### config.mk
export PLATFORM = ihp-sg13g2
export DESIGN_NAME = bus_arbiter_rr
export DESIGN_NICKNAME = d
export VERILOG_FILES = /design/src/rtl/bus_arbiter_rr.sv
export SDC_FILE = /design/constraint.sdc
export NUM_CORES = 1
export LEC_CHECK = 0
export BUFFER_PORTS_ARGS = -buffer_cell sg13g2_buf_4
export CORE_AREA = 20 20 169 172
export DETAILED_ROUTE_END_ITERATION = 16
export DIE_AREA = 0 0 189 192
export HOLD_SLACK_MARGIN = 0.15
export PLACE_DENSITY = 0.76
export SLEW_MARGIN = 10
export SYNTH_ARGS = -nofsm -noshare
export SYNTH_HDL_FRONTEND = slang
export SYNTH_SLANG_ARGS = --single-unit
### constraint.sdc
create_clock -name clk -period 2.8 [get_ports clk]
set_input_delay 0.42 -clock clk [delete_from_list [all_inputs] [get_ports clk]]
set_output_delay 0.42 -clock clk [all_outputs]
set_load 0.03 [all_outputs]
### src/rtl/bus_arbiter_rr.sv
// Round-robin owner arbiter for the shared internal bus: one-hot grant plus mux select, one-cycle turnaround gap.
// Optional forced release of an owner after HOLD_MAX busy cycles when BUS_ARB_TIMEOUT_EN is defined.
module bus_arbiter_rr #(
  parameter int N_REQ    = 32,
  parameter int SEL_W    = 5,
  parameter int HOLD_MAX = 16
) (
  input  logic             clk,
  input  logic             clr,
  input  logic [N_REQ-1:0] req,
  output logic [N_REQ-1:0] grant,
  output logic [SEL_W-1:0] s,
  output logic             bus_busy,
  output logic             timeout
);

  typedef enum logic [1:0] {IDLE, BUSY, GAP} state_t;

  localparam logic [SEL_W:0] NR = (SEL_W + 1)'(N_REQ);

  if (SEL_W != $clog2(N_REQ) || HOLD_MAX < 2) begin : g_bad_params
    $error("bus_arbiter_rr: SEL_W must be clog2(N_REQ) and HOLD_MAX at least 2");
  end

  state_t           state_reg, state_next;
  logic [SEL_W-1:0] ptr_reg, ptr_next;
  logic [SEL_W-1:0] s_reg, s_next;
  logic [N_REQ-1:0] grant_reg, grant_next;
  logic             busy_reg, busy_next;
  logic [N_REQ-1:0] rot;
  logic [SEL_W-1:0] off, winner;

`ifdef BUS_ARB_TIMEOUT_EN
  localparam int HOLD_W = $clog2(HOLD_MAX) + 1;
  logic [HOLD_W-1:0] hold_reg, hold_next;
  logic              timeout_reg, timeout_next;
`endif

  // Index addition modulo N_REQ, valid for any N_REQ, not only powers of two.
  function automatic logic [SEL_W-1:0] wrap_add(input logic [SEL_W-1:0] a, input logic [SEL_W-1:0] b);
    logic [SEL_W:0] sum;
    sum = {1'b0, a} + {1'b0, b};
    if (sum >= NR) sum = sum - NR;
    return sum[SEL_W-1:0];
  endfunction

  // rot[0] is the requester at ptr, so the lowest set bit of rot is the cyclic winner.
  for (genvar gi = 0; gi < N_REQ; gi++) begin : g_rot
    assign rot[gi] = req[wrap_add(ptr_reg, SEL_W'(gi))];
  end

  always_comb begin
    off = '0;
    for (int j = N_REQ - 1; j >= 0; j--) begin
      if (rot[j]) off = SEL_W'(j);
    end
    winner = wrap_add(ptr_reg, off);
  end

  always_comb begin
    state_next = state_reg;
    ptr_next   = ptr_reg;
    s_next     = s_reg;
    grant_next = grant_reg;
    busy_next  = busy_reg;
`ifdef BUS_ARB_TIMEOUT_EN
    hold_next    = hold_reg;
    timeout_next = 1'b0;
`endif
    case (state_reg)
      BUSY: begin
        if (!req[s_reg]) begin
          grant_next = '0;
          busy_next  = 1'b0;
          state_next = GAP;
        end
`ifdef BUS_ARB_TIMEOUT_EN
        else if (hold_reg == HOLD_W'(HOLD_MAX - 1)) begin
          grant_next   = '0;
          busy_next    = 1'b0;
          timeout_next = 1'b1;
          state_next   = GAP;
        end else begin
          hold_next = hold_reg + HOLD_W'(1);
        end
`endif
      end
      default: begin
        // IDLE and GAP arbitrate identically; GAP only differs by having just lost an owner.
        if (|req) begin
          grant_next         = '0;
          grant_next[winner] = 1'b1;
          s_next             = winner;
          busy_next          = 1'b1;
          ptr_next           = wrap_add(winner, SEL_W'(1));
          state_next         = BUSY;
`ifdef BUS_ARB_TIMEOUT_EN
          hold_next = '0;
`endif
        end else begin
          state_next = IDLE;
        end
      end
    endcase
  end

  always_ff @(posedge clk or negedge clr) begin
    if (!clr) begin
      state_reg <= IDLE;
      ptr_reg   <= '0;
      s_reg     <= '0;
      grant_reg <= '0;
      busy_reg  <= 1'b0;
`ifdef BUS_ARB_TIMEOUT_EN
      hold_reg    <= '0;
      timeout_reg <= 1'b0;
`endif
    end else begin
      state_reg <= state_next;
      ptr_reg   <= ptr_next;
      s_reg     <= s_next;
      grant_reg <= grant_next;
      busy_reg  <= busy_next;
`ifdef BUS_ARB_TIMEOUT_EN
      hold_reg    <= hold_next;
      timeout_reg <= timeout_next;
`endif
    end
  end

  assign grant    = grant_reg;
  assign s        = s_reg;
  assign bus_busy = busy_reg;
`ifdef BUS_ARB_TIMEOUT_EN
  assign timeout = timeout_reg;
`else
  assign timeout = 1'b0;
`endif

endmodule
# Yosys cells after proc, flatten, opt, wreduce, memory -nomap -nowiden
# Cells that the tools add are included.
# totals
reg_bits,45
output_inout_bits,39
inputBits,34
# op_classes
order_cmp,69
n_bitwise,1
n_eq_ne,2
reduce_logical,5
n_mux,143
add_sub_neg,67
# op_table
operator,n
5-bit 2-to-1 mux,66
5-bit by 6-bit < comparator with 1-bit output (second input constant),34
6-bit greater-or-equal comparator (second input constant),33
5-bit by 1-bit subtractor with 5-bit output (second input constant),34
1-bit binary-select mux with 5-bit select,33
5-bit by 5-bit adder with 6-bit output (second input constant),16
32-bit 2-to-1 mux,3
5-bit by 4-bit adder with 6-bit output (second input constant),8
1-bit 2-to-1 mux,38
32-bit OR reduction,1
5-bit by 3-bit adder with 6-bit output (second input constant),4
5-bit by 1-bit adder with 6-bit output (second input constant),2
5-bit by 2-bit adder with 6-bit output (second input constant),2
5-bit by 5-bit adder with 6-bit output,1
5-bit by 6-bit greater-or-equal comparator with 1-bit output (second input constant),1
1-bit demux with 5-bit select,1
5-bit by 1-bit greater-or-equal comparator with 1-bit output (second input constant),1
2-bit 2-to-1 mux,2
2-bit AND reduction,2
2-bit by 1-bit equality test with 1-bit output (second input constant),1
2-bit inequality test (second input constant),1
2-bit nonzero test,1
1-bit logical AND,1
1-bit inverter,1

# Depth between registers and ports, before layout
# Gate-level depths: netlist of run 1.
# depth
depth_word,46
ltp_mapped,19

# Worst setup path after synthesis of run 1
# OpenSTA, ideal clock, no wires.
# synth_path
path_kind,input -> register
from,input req[15]
to,register grant_reg[1] (netlist: grant[1])
setup_ps,128
arrival_ps,2647
stages,17
slack_ps,26
n_path_buf,3
cell_sequence,buf_1 > mux2_2 > mux2_1 > buf_4 > mux2_1 > mux4_1 > or4_1 > or4_1 > a21oi_2 > nor2_2 > a221oi_1 > buf_8 > xor2_1 > mux2_2 > a22oi_1 > mux2_2 > o21ai_1
# synth_via
elab_chain_len,43
elab_cells_between_ends,113
cone_classes,2 x add/sub; 3 x order compare; 1 x eq/ne; 103 x mux; 4 x reduce/logical
# synth_rtl
element,line_no,text
start: declaration,10,"input logic [N_REQ-1:0] req,"
1-bit binary-select mux with 5-bit select,49,"assign rot[gi] = req[wrap_add(ptr_reg, SEL_W'(gi))];"
1-bit 2-to-1 mux (not written as such),49,
5-bit 2-to-1 mux (32 in series),55,if (rot[j]) off = SEL_W'(j);
5-bit by 5-bit adder with 6-bit output,42,"sum = {1'b0, a} + {1'b0, b};"
5-bit by 1-bit subtractor with 5-bit output or 6-bit greater-or-equal comparator (tied branches),43,if (sum >= NR) sum = sum - NR;
5-bit 2-to-1 mux,43,
5-bit by 6-bit < comparator with 1-bit output (not written as such) or 5-bit by 1-bit greater-or-equal comparator with 1-bit output (tied branches),92,grant_next[winner] = 1'b1;
1-bit logical AND (not written as such),92,
1-bit 2-to-1 mux (not written as such),92,
1-bit demux with 5-bit select,92,
32-bit 2-to-1 mux,90,if (|req) begin
32-bit 2-to-1 mux,70,case (state_reg)
end signal: assignment,122,grant_reg <= grant_next;
end: declaration,28,"logic [N_REQ-1:0] grant_reg, grant_next;"
# Several ways; a longest one is shown, not always the timed one. The select of a mux whose other input is x is not followed.
# A chain may end at the register's enable or synchronous reset.

# Worst setup path in the final report of run 1
# layout_path
from,register ptr_reg[0]
to,register ptr_reg[3]
# layout_via
elab_chain_len,43
elab_cells_between_ends,231
cone_classes,67 x add/sub; 34 x order compare; 130 x mux
# layout_rtl
element,line_no,text
start: declaration,26,"logic [SEL_W-1:0] ptr_reg, ptr_next;"
start signal: assignment,120,ptr_reg <= ptr_next;
5-bit by 5-bit adder with 6-bit output,42,
5-bit by 1-bit subtractor with 5-bit output or 6-bit greater-or-equal comparator (tied branches),43,
5-bit 2-to-1 mux,43,
1-bit binary-select mux with 5-bit select,49,
1-bit 2-to-1 mux (not written as such),49,
5-bit 2-to-1 mux (32 in series),55,
5-bit by 5-bit adder with 6-bit output (*),42,
5-bit by 1-bit subtractor with 5-bit output or 6-bit greater-or-equal comparator (tied branches),43,
5-bit 2-to-1 mux (*),43,
5-bit by 1-bit adder with 6-bit output (*),42,
5-bit by 1-bit subtractor with 5-bit output or 6-bit greater-or-equal comparator (tied branches),43,
5-bit 2-to-1 mux (*),43,
# Every way passes the cells marked *; elsewhere a longest branch is shown, timed or not. The select of a mux whose other input is x is not followed.

==> results of run 1 <==
[worst max-delay path by stage]
stage / startpoint / endpoint / slack (ps) / cells past startpoint
2_1_floorplan: req[15] / grant[1] / 30 / 17
3_3_place_gp: ptr_reg[1] / grant[2] / -100 / 17
3_5_place_dp: ptr_reg[1] / ptr_reg[3] / -170 / 19
4_1_cts: ptr_reg[0] / s[4] / -90 / 19
5_1_grt: ptr_reg[0] / ptr_reg[3] / -420 / 20
6_report: ptr_reg[0] / ptr_reg[3] / -250 / 20
[what timing repair did]
action | CTS | global route
pin swaps | 29 | 62
setup endpoints to repair | 36 | 38
gates resized for setup | 37 | 64
setup buffers | 25 | 48
[cells in the mapped netlist, drive strengths merged]
cell / instances / area (µm²)
nand3b: 3 / 38.1
mux2: 105 / 1930
a22oi: 12 / 130
and4: 1 / 14.5
a221oi: 12 / 174
xnor2: 29 / 421
nand3: 11 / 99.8
nor3: 16 / 160
inv: 51 / 279
nand4: 3 / 32.7
nor2b: 8 / 72.6
dfrbpq: 45 / 2200
and3: 2 / 25.4
tielo: 1 / 7.26
or3: 5 / 63.5
or2: 11 / 99.8
o21ai: 53 / 481
or4: 3 / 43.5
xor2: 7 / 102
mux4: 95 / 3620
a21oi: 15 / 158
and2: 13 / 118
buf: 99 / 1180
a21o: 3 / 38.1
nor2: 34 / 261
nor4: 15 / 185
nand2: 53 / 388
nand2b: 8 / 72.6
[worst max-delay path: cells and delay by family (launching register included)]
kind            cells  cell delay, ps
compound gates      6             860
xor+xnor            2             250
buf+inv             6             690
flops               1             230
mux                 2             310
simple gates        4             550
[layer usage]
layer | vias up | track usage [%]
Metal2 | 3620 | 29.9
Metal1 | 3263 | -
Metal3 | 664 | 15.8
Metal5 | - | 0
Metal4 | 6 | 2.48
[logic make-up (layout without fill, tap and decap cells)]
| group | count (synthesis) | after routing | synth area share, % |
|---|---|---|---|
| other cells | 1 | 1 | 0.0585 |
| mux | 200 | 200 | 44.7 |
| buf+inv | 150 | 400 | 11.8 |
| simple gates | 186 | 186 | 13.5 |
| flops | 45 | 45 | 17.8 |
| compound gates | 95 | 95 | 7.91 |
| xor+xnor | 36 | 36 | 4.21 |
[area by class of cell]
class / instances / area [µm²]
Timing Repair Buffer: 337 / 3840
Clock buffer: 9 / 212
Tie cell: 1 / 7.26
Clock inverter: 3 / 16.3
Fill cell: 866 / 6470
Multi-Input combinational cell: 517 / 8910
Inverter: 51 / 279
Sequential cell: 45 / 2210
[through the flow]
| step | setup TNS (ps) | std cells | hold slack [ps] | utilization [%] | setup WS, ps |
|---|---|---|---|---|---|
| floorplan | 0 | 713 | 299 | - | 25.5 |
| global placement | -1950 | 884 | 275 | 64.3 | -98.3 |
| detailed placement | -3650 | 884 | 278 | 64.3 | -175 |
| CTS | -646 | 920 | 286 | 67.1 | -92.5 |
| global route | -11110 | 963 | 299 | 70.5 | -417 |
| finish | -6050 | 963 | 283 | 70.5 | -252 |
==> metrics.txt, run 1 <==
routed length on Metal3=13,500 µm; highest fanout seen on the critical path=7; Die Outline Area=36,300 µm²; area growth from synthesis to layout=24.8%; signal arrival time at the worst endpoint=3080 ps; destination of the worst register-to-register timing path=ptr_reg[3]; detailed-route vias per instance=between 7 and 8; Placed Area=14,100 µm²; DR iter-0 viols=724; clock buffer depth=2; Synth Register Bits=45; net count of the finished layout=996; RSZ-0062 raised after global routing=true; cts hold-fix bufs=0; startpoint of the most critical hold path=grant[16]; vias in the first global route=6,720; top metal layer carrying routed signals=Metal5; Root Buffer=sg13g2_buf_8; detailed-routing iteration count for the pre-antenna-repair pass=6; Slowest cell on crit path=sg13g2_dfrbpq_2; pins over their fanout limit=0; R2R Path Start=ptr_reg[0]; Top-Level Pins=73; Worst setup SP type=flip-flop; Syn Nets=747; Final Setup Violations=38; wire length of the first global-routing pass=48,400 µm; share of layout cells above drive strength 1=24.9%; final worst setup slack=-252 ps; Yosys warnings=1; most used cells in the layout excluding fill and tap cells=174 x sg13g2_buf_1, 95 x sg13g2_mux4_1, 85 x sg13g2_mux2_1; Std-Cell Rows=39; number of inserted diodes=0; total wirelength of the detailed-routed design=approximately 35,000 µm; Synth Instances=713; cell area after layout=15,500 µm²; Die Wd=189 µm; effective utilization at floorplan=56.5%; result of the run=complete, but fails checks; remaining number of nets flagged by the antenna check after routing=0; crit path time final=3050 ps; largest net degree at the start of global routing=9; category of the most critical setup path=reg2reg; clock tree from TritonCTS=built; worst hold path depth=2; data required time at the worst endpoint=2830 ps; routed wire length on Metal4=between 5000 and 6000 µm; number of sinks driven by the clock tree=between 40 and 50; worst min path class=reg2reg; post-CTS clock slew at the launch and capture registers of the worst setup and hold paths=~30 ps; Overall Global Routing Usage=a little under an eighth; number of cell instances on the worst register-to-register path=20; total routed wire length on the Metal2 layer=16,500 µm; overall via count from detail_route=7,553; endpoint class of the critical path=flip-flop; per-instance average area after synthesis=17.4 µm²; initial antenna violation count=0; Cell Area, Synth=12,400 µm²; delay contributed by the slowest stage of the critical path=230 ps; GR Overflow Total=0; Worst R2R Setup Slack=-250 ps; weighted congestion reported at the end of routability-driven placement=around 0.56; distinct cell type count after synthesis=39; portion of the clock cycle consumed by the worst path in the final layout=109%; WHS Endpoint=grant[16]; register area share after synthesis=17.8%; maximum clock frequency=about 330 MHz; total of max-cap violations=0; DP Wirelength=26,400 µm; max_slew headroom=87.4%; core region area=21,900 µm²; post-route clock skew=2.83 ps; Slew @ Worst Pin=315 ps; clock insertion delay at the later pin of the skew report=approximately 170 ps; number of levels in the clock H-tree=3; leading cell type in the layout, fill and taps excluded=sg13g2_buf_1; n_taps=0; final count of hold timing violations=0; Final Slew Violations=0; Die Y=192 µm; PortBufs=71; drc violations=0; Largest register FFs=32; Num CTS Buffers=9; violations in the final reports=setup timing; average wire per standard cell=36.8 µm; worst path cell trace=buf_8 -> o21ai_1 -> buf_2 -> buf_1 -> a221oi_1 -> buf_4 -> mux4_1 -> mux2_2 -> nor3_1 -> nand3_1 -> a21oi_2 -> a21oi_2 -> a221oi_1 -> buf_8 -> buf_8 -> nand2_2 -> a221oi_1 -> xnor2_1 -> nor2_2 -> xnor2_1
Power of run 1 is left out: the tool's default activity adds up to more than one toggle a clock period on the data nets, which glitch-free logic cannot reach.
==> run 2, diff against run 1 <==
--- a/config.mk
+++ b/config.mk
@@ -11,6 +11,7 @@
 export DIE_AREA = 0 0 189 192
 export HOLD_SLACK_MARGIN = 0.15
 export PLACE_DENSITY = 0.76
+export SKIP_CTS_REPAIR_TIMING = 1
 export SLEW_MARGIN = 10
 export SYNTH_ARGS = -nofsm -noshare
 export SYNTH_HDL_FRONTEND = slang
==> metrics.txt, run 2 (synthesis gave the netlist of run 1 again) <==
worst min path class=reg2reg (unchanged); initial antenna violation count=0 (unchanged); largest net degree at the start of global routing=9 (unchanged); Worst R2R Setup Slack=-220 ps (was -250 ps); maximum clock frequency=331 MHz (was 328 MHz); crit path time final=3020 ps (was 3050 ps); clock buffer depth=2 (unchanged); Slew @ Worst Pin=305 ps (was 315 ps); RSZ-0062 raised after global routing=true (unchanged); post-CTS clock slew at the launch and capture registers of the worst setup and hold paths=30 ps (about the same); portion of the clock cycle consumed by the worst path in the final layout=108% (was 109%); effective utilization at floorplan=56.5% (unchanged); category of the most critical setup path=reg2reg (unchanged); detailed-routing iteration count for the pre-antenna-repair pass=5 (was 6); highest fanout seen on the critical path=8 (was 7); final count of hold timing violations=0 (unchanged); DP Wirelength=26,400 µm (unchanged); detailed-route vias per instance=7.70 (was 7.84); Top-Level Pins=73 (unchanged); Root Buffer=sg13g2_buf_8 (unchanged); number of levels in the clock H-tree=3 (unchanged); Final Setup Violations=37 (was 38); Setup TNS=-4310 ps (was -6050 ps); violations in the final reports=setup timing (unchanged); Std-Cell Rows=39 (unchanged); average wire per standard cell=36.3 µm (was 36.8 µm); net count of the finished layout=982 (was 996); number of cell instances on the worst register-to-register path=20 (unchanged); post-route clock skew=2.31 ps (was 2.83 ps); delay contributed by the slowest stage of the critical path=230 ps (about the same); clock tree from TritonCTS=built (unchanged); most used cells in the layout excluding fill and tap cells=164 x sg13g2_buf_1, 95 x sg13g2_mux4_1, 89 x sg13g2_mux2_1 (was 174 x sg13g2_buf_1, 95 x sg13g2_mux4_1, 85 x sg13g2_mux2_1); area growth from synthesis to layout=23.4% (was 24.8%); vias in the first global route=6,603 (was 6,720); routed wire length on Metal4=4580 µm (was 5320 µm); number of inserted diodes=0 (unchanged); pins over their fanout limit=0 (unchanged); share of layout cells above drive strength 1=24.0% (was 24.9%); Worst setup SP type=flip-flop (unchanged); most used cell along the critical path=sg13g2_o21ai_1; remaining number of nets flagged by the antenna check after routing=0 (unchanged); clock insertion delay at the later pin of the skew report=170 ps (about the same); R2R Path Start=ptr_reg[0] (unchanged); wire length of the first global-routing pass=47,400 µm (was 48,400 µm); overall via count from detail_route=7,312 (was 7,553); total routed wire length on the Metal2 layer=16,400 µm (was 16,500 µm); signal arrival time at the worst endpoint=3050 ps (was 3080 ps); drc violations=0 (unchanged); Die Wd=189 µm (unchanged); Final Slew Violations=0 (unchanged); endpoint class of the critical path=flip-flop (unchanged); total wirelength of the detailed-routed design=34,400 µm (was 35,400 µm); Die Outline Area=36,300 µm² (unchanged); GR Overflow Total=0 (unchanged); max_slew headroom=87.9% (was 87.4%); CP Capture Point=ptr_reg[4] (was ptr_reg[3]); data required time at the worst endpoint=2830 ps (about the same); Largest register FFs=32 (unchanged); Slowest cell on crit path=sg13g2_dfrbpq_2 (unchanged); weighted congestion reported at the end of routability-driven placement=0.560 (unchanged); result of the run=complete, but fails checks (unchanged); routed length on Metal3=13,400 µm (was 13,500 µm); Overall Global Routing Usage=11.3% (was 11.5%); DR iter-0 viols=756 (was 724); total of max-cap violations=0 (unchanged); n_taps=0 (unchanged); core region area=21,900 µm² (unchanged); destination of the worst register-to-register timing path=ptr_reg[4] (was ptr_reg[3]); worst path cell trace=buf_16 -> buf_16 -> mux2_2 -> mux2_2 -> buf_1 -> mux2_1 -> mux4_1 -> or4_1 -> or4_1 -> nand3_1 -> nor2_2 -> a221oi_1 -> buf_8 -> buf_8 -> o21ai_1 -> o21ai_1 -> o21ai_1 -> buf_1 -> xnor2_1 -> o21ai_1 (was buf_8 -> o21ai_1 -> buf_2 -> buf_1 -> a221oi_1 -> buf_4 -> mux4_1 -> mux2_2 -> nor3_1 -> nand3_1 -> a21oi_2 -> a21oi_2 -> a221oi_1 -> buf_8 -> buf_8 -> nand2_2 -> a221oi_1 -> xnor2_1 -> nor2_2 -> xnor2_1); launching instance or port of the critical path=ptr_reg[0] (unchanged); Num CTS Buffers=9 (unchanged); Die Y=192 µm (unchanged); PortBufs=71 (unchanged); final worst setup slack=-222 ps (was -252 ps); number of sinks driven by the clock tree=45 (unchanged); leading cell type in the layout, fill and taps excluded=sg13g2_buf_1 (unchanged)
## run 2: cell count changes in the layout (fill, tap and decap cells not counted), sizes merged
cell  before  now
buf      346  332
## run 2: per-stage QoR
step | hold slack [ps] | cells | area (µm²) | util (%) | worst slack [ps]
after floorplan | 299 | 713 | 12400 | - | 25.5
after global placement | 275 | 884 | 14100 | 64.3 | -98.3
after detailed placement | 278 | 884 | 14100 | 64.3 | -175
after CTS | 286 | 896 | 14300 | 65.4 | -200
after global routing | 299 | 949 | 15300 | 69.8 | -361
final | 284 | 949 | 15300 | 69.8 | -222
## run 2: layer usage
metal   up-vias  part of all wire [%]  global-route usage, %
Metal5        -                  0.13                      0
Metal3      614                    39                   15.5
Metal2     3453                    48                   29.0
Metal1     3239                     -                      -
Metal4        6                    13                   2.66
## run 2: worst min path at each step
stage	startpoint	to	slack, ps	cells after the start
after floorplan	state_reg[0]	state_reg[0]	300	2
after global placement	grant[7]	grant[7]	280	2
after detailed placement	grant[22]	grant[22]	280	2
after CTS	grant[22]	grant[22]	290	2
after global routing	grant[15]	grant[15]	300	2
final	grant[16]	grant[16]	280	2
## run 2: layout make-up
class / instances / area (µm²)
Inverter: 51 / 285
Clock inverter: 3 / 16.3
Timing Repair Buffer: 323 / 3720
Multi-Input combinational cell: 517 / 8860
Fill cell: 887 / 6630
Sequential cell: 45 / 2210
Tie cell: 1 / 7.26
Clock buffer: 9 / 212
## run 2: critical path, delay by kind of cell, from the launching register on
family,cells,cell delay [ps]
AND/OR/NAND/NOR,4,570
AO/OA/AOI/OAI,5,630
buffers and inverters,6,600
XOR/XNOR,1,100
multiplexers,4,730
flip-flops,1,230
Power of run 2 is left out for the same reason.
==> run 3, diff against run 2 <==
--- a/config.mk
+++ b/config.mk
@@ -5,12 +5,13 @@
 export SDC_FILE = /design/constraint.sdc
 export NUM_CORES = 1
 export LEC_CHECK = 0
+export ABC_AREA = 1
 export BUFFER_PORTS_ARGS = -buffer_cell sg13g2_buf_4
-export CORE_AREA = 20 20 169 172
+export CORE_AREA = 20 20 153 156
 export DETAILED_ROUTE_END_ITERATION = 16
-export DIE_AREA = 0 0 189 192
+export DIE_AREA = 0 0 173 176
 export HOLD_SLACK_MARGIN = 0.15
-export PLACE_DENSITY = 0.76
+export PLACE_DENSITY = 0.75
 export SKIP_CTS_REPAIR_TIMING = 1
 export SLEW_MARGIN = 10
 export SYNTH_ARGS = -nofsm -noshare
==> metrics.txt, run 3 <==
per-instance average area after synthesis=10.9 µm² (was 17.4 µm²); destination of the worst register-to-register timing path=grant[2] (was ptr_reg[4]); clock buffer depth=2 (unchanged); Die Wd=173 µm (was 189 µm); detailed-routing iteration count for the pre-antenna-repair pass=5 (unchanged); Top-Level Pins=73 (unchanged); most used cells in the layout excluding fill and tap cells=302 x sg13g2_buf_1, 236 x sg13g2_nand2_1, 95 x sg13g2_nand3_1 (was 164 x sg13g2_buf_1, 95 x sg13g2_mux4_1, 89 x sg13g2_mux2_1); delay contributed by the slowest stage of the critical path=210 ps (was 230 ps); vias in the first global route=7,002 (was 6,603); Std-Cell Rows=35 (was 39); share of layout cells above drive strength 1=19.3% (was 24.0%); remaining number of nets flagged by the antenna check after routing=0 (unchanged); startpoint of the most critical hold path=grant[11] (was grant[16]); PortBufs=71 (unchanged); Slowest cell on crit path=sg13g2_dfrbpq_2 (unchanged); final count of hold timing violations=0 (unchanged); Yosys warnings=1 (unchanged); Final Slew Violations=0 (unchanged); Num CTS Buffers=9 (unchanged); n_taps=0 (unchanged); Largest register FFs=32 (unchanged); crit path time final=3460 ps (was 3020 ps); maximum clock frequency=289 MHz (was 331 MHz); Synth Instances=871 (was 713); category of the most critical setup path=reg2reg (unchanged); Syn Nets=905 (was 747); overall via count from detail_route=7,593 (was 7,312); wire length of the first global-routing pass=43,500 µm (was 47,400 µm); Die Outline Area=30,400 µm² (was 36,300 µm²); routed length on Metal3=11,200 µm (was 13,400 µm); core region area=17,500 µm² (was 21,900 µm²); clock tree from TritonCTS=built (unchanged); worst hold path depth=2 (unchanged); combinational family with the most area after synthesis=simple AND/OR/NAND/NOR gates (was multiplexers); final worst setup slack=-658 ps (was -222 ps); dominant cell type by area after synthesis=sg13g2_dfrbpq_1 (was sg13g2_mux4_1); Root Buffer=sg13g2_buf_4 (was sg13g2_buf_8); number of inserted diodes=0 (unchanged); Synth Register Bits=45 (unchanged); routed wire length on Metal4=2620 µm (was 4580 µm); DP Wirelength=22,900 µm (was 26,400 µm); most frequent cells after synthesis=259 x sg13g2_nand2_1, 95 x sg13g2_nand3_1, 72 x sg13g2_inv_1, 53 x sg13g2_a21oi_1, 49 x sg13g2_nor2_1 (was 95 x sg13g2_mux4_1, 94 x sg13g2_mux2_1, 53 x sg13g2_buf_1, 53 x sg13g2_o21ai_1, 52 x sg13g2_nand2_1); max_slew headroom=88.2% (was 87.9%); post-route clock skew=3.91 ps (was 2.31 ps); effective utilization at floorplan=54.4% (was 56.5%); fraction of synthesized cell area in xor and xnor cells=3.35% (was 4.21%); post-CTS clock slew at the launch and capture registers of the worst setup and hold paths=40 ps (was 30 ps); Worst setup SP type=flip-flop (unchanged); launching instance or port of the critical path=ptr_reg[0] (unchanged); register area share after synthesis=23.1% (was 17.8%); total of max-cap violations=0 (unchanged); number of standard cells in the layout, taps in and fillers out=1,276 (was 949); portion of the clock cycle consumed by the worst path in the final layout=123% (was 108%); leading cell type in the layout, fill and taps excluded=sg13g2_buf_1 (unchanged); most instantiated library cell after synthesis=sg13g2_nand2_1 (was sg13g2_mux4_1); GR Overflow Total=0 (unchanged); fraction of synthesized cell area taken by the top area cell type=23.1% (was 29.2%); data required time at the worst endpoint=2910 ps (was 2830 ps); Overall Global Routing Usage=11.9% (was 11.3%); clock insertion delay at the later pin of the skew report=230 ps (was 170 ps); setup slack at placement=-681 ps (was -175 ps); result of the run=complete, but fails checks (unchanged); Worst R2R Setup Slack=-660 ps (was -220 ps); count of buffering cells on the critical path with inverters included=5 (was 6); Slew @ Worst Pin=296 ps (was 305 ps); violations in the final reports=setup timing (unchanged); number of cell instances on the worst register-to-register path=48 (was 20); initial antenna violation count=0 (unchanged); simple-gate share of the synthesized area=49.3% (was 13.5%); pins over their fanout limit=0 (unchanged); worst min path class=reg2reg (unchanged); signal arrival time at the worst endpoint=3570 ps (was 3050 ps); total wirelength of the detailed-routed design=27,900 µm (was 34,400 µm); area fraction in compound gates after synthesis=10.3% (was 7.91%); Final Setup Violations=42 (was 37); area growth from synthesis to layout=43.2% (was 23.4%); Die Y=176 µm (was 192 µm); highest fanout seen on the critical path=8 (unchanged); average wire per standard cell=21.9 µm (was 36.3 µm); drc violations=0 (unchanged); weighted congestion reported at the end of routability-driven placement=0.591 (was 0.560); WHS Endpoint=grant[11] (was grant[16]); number of sinks driven by the clock tree=45 (unchanged); Cell Area, Synth=9530 µm² (was 12,400 µm²); RSZ-0062 raised after global routing=true (unchanged); ranking of synthesized cells by area=sg13g2_dfrbpq_1 23%, sg13g2_nand2_1 20%, sg13g2_nand3_1 9.0% (was sg13g2_mux4_1 29%, sg13g2_dfrbpq_1 18%, sg13g2_mux2_1 14%); endpoint class of the critical path=flip-flop (unchanged); main flop type after synthesis=sg13g2_dfrbpq_1 (unchanged); detailed-route vias per instance=5.95 (was 7.70); R2R Path Start=ptr_reg[0] (unchanged); multiplexer fraction of the synthesized cell area=4.00% (was 44.7%); net count of the finished layout=1,309 (was 982); largest net degree at the start of global routing=9 (unchanged); total routed wire length on the Metal2 layer=14,000 µm (was 16,400 µm); distinct cell type count after synthesis=32 (was 39); number of levels in the clock H-tree=3 (unchanged); DR iter-0 viols=740 (was 756); kind of cell adding the most delay to the critical path=simple AND/OR/NAND/NOR gates (was multiplexers); most used cell along the critical path=sg13g2_nand2_2 (was sg13g2_o21ai_1); placed cells=1,230 (was 884)
## run 3: cell types whose count changed in the layout (fill, tap and decap cells not counted), sizes merged, moves of 16 or more
| cell | before | now |
|---|---|---|
| buf | 332 | 446 |
| nand2 | 53 | 293 |
| a21oi | 15 | 53 |
| nand3 | 11 | 95 |
| nand4 | 3 | 35 |
| nor2 | 34 | 55 |
| mux2 | 105 | 21 |
| inv | 54 | 78 |
| and2 | 13 | 29 |
| mux4 | 95 | 0 |
## run 3: tightest hold or removal path, cell delays in order, from the launching register on
cell and delay, ps:
sg13g2_dfrbpq_1 190, sg13g2_nand2_1 40, sg13g2_nand2_1 40
## run 3: cell families after synthesis
group / count (synthesis)
other: 1
muxes: 21
AOI/OAI and AO/OA: 106
buffers and inverters: 119
xor gates and xnor gates: 22
DFF: 45
and+or+nand+nor: 557
## run 3: area by class of cell
cell class	count	area, µm²
sequential	45	2210
multi-input combinational	706	6590
timing repair buffer	437	4260
clock buffer	9	131
inverter	75	443
clock inverter	3	16.3
tie	1	7.26
fill	813	3870
## run 3: metal layers
layer	GRT usage, %	vias up	share of wire [%]
Metal1	-	3684	-
Metal2	32.2	3401	50
Metal3	17.1	497	40
Metal4	0.361	11	9.4
Metal5	0	-	0.13
## run 3: per-stage QoR
stage	utilization, %	instance area [µm²]	setup TNS (ps)	hold WS, ps
after floorplan	-	9670	-4470	314
after global placement	73.6	12900	-15930	287
after detailed placement	73.6	12900	-24280	290
after CTS	74.4	13000	-23940	304
after global routing	77.9	13700	-33090	319
final	77.9	13700	-22680	304
## run 3: how the worst max path moves through the flow
stage / end / cells past startpoint
CTS: grant[27] / 45
global placement: grant[19] / 46
global route: grant[12] / 50
floorplan: grant[25] / 45
detailed placement: grant[27] / 47
finish: grant[2] / 48
Power of run 3 is left out for the same reason.
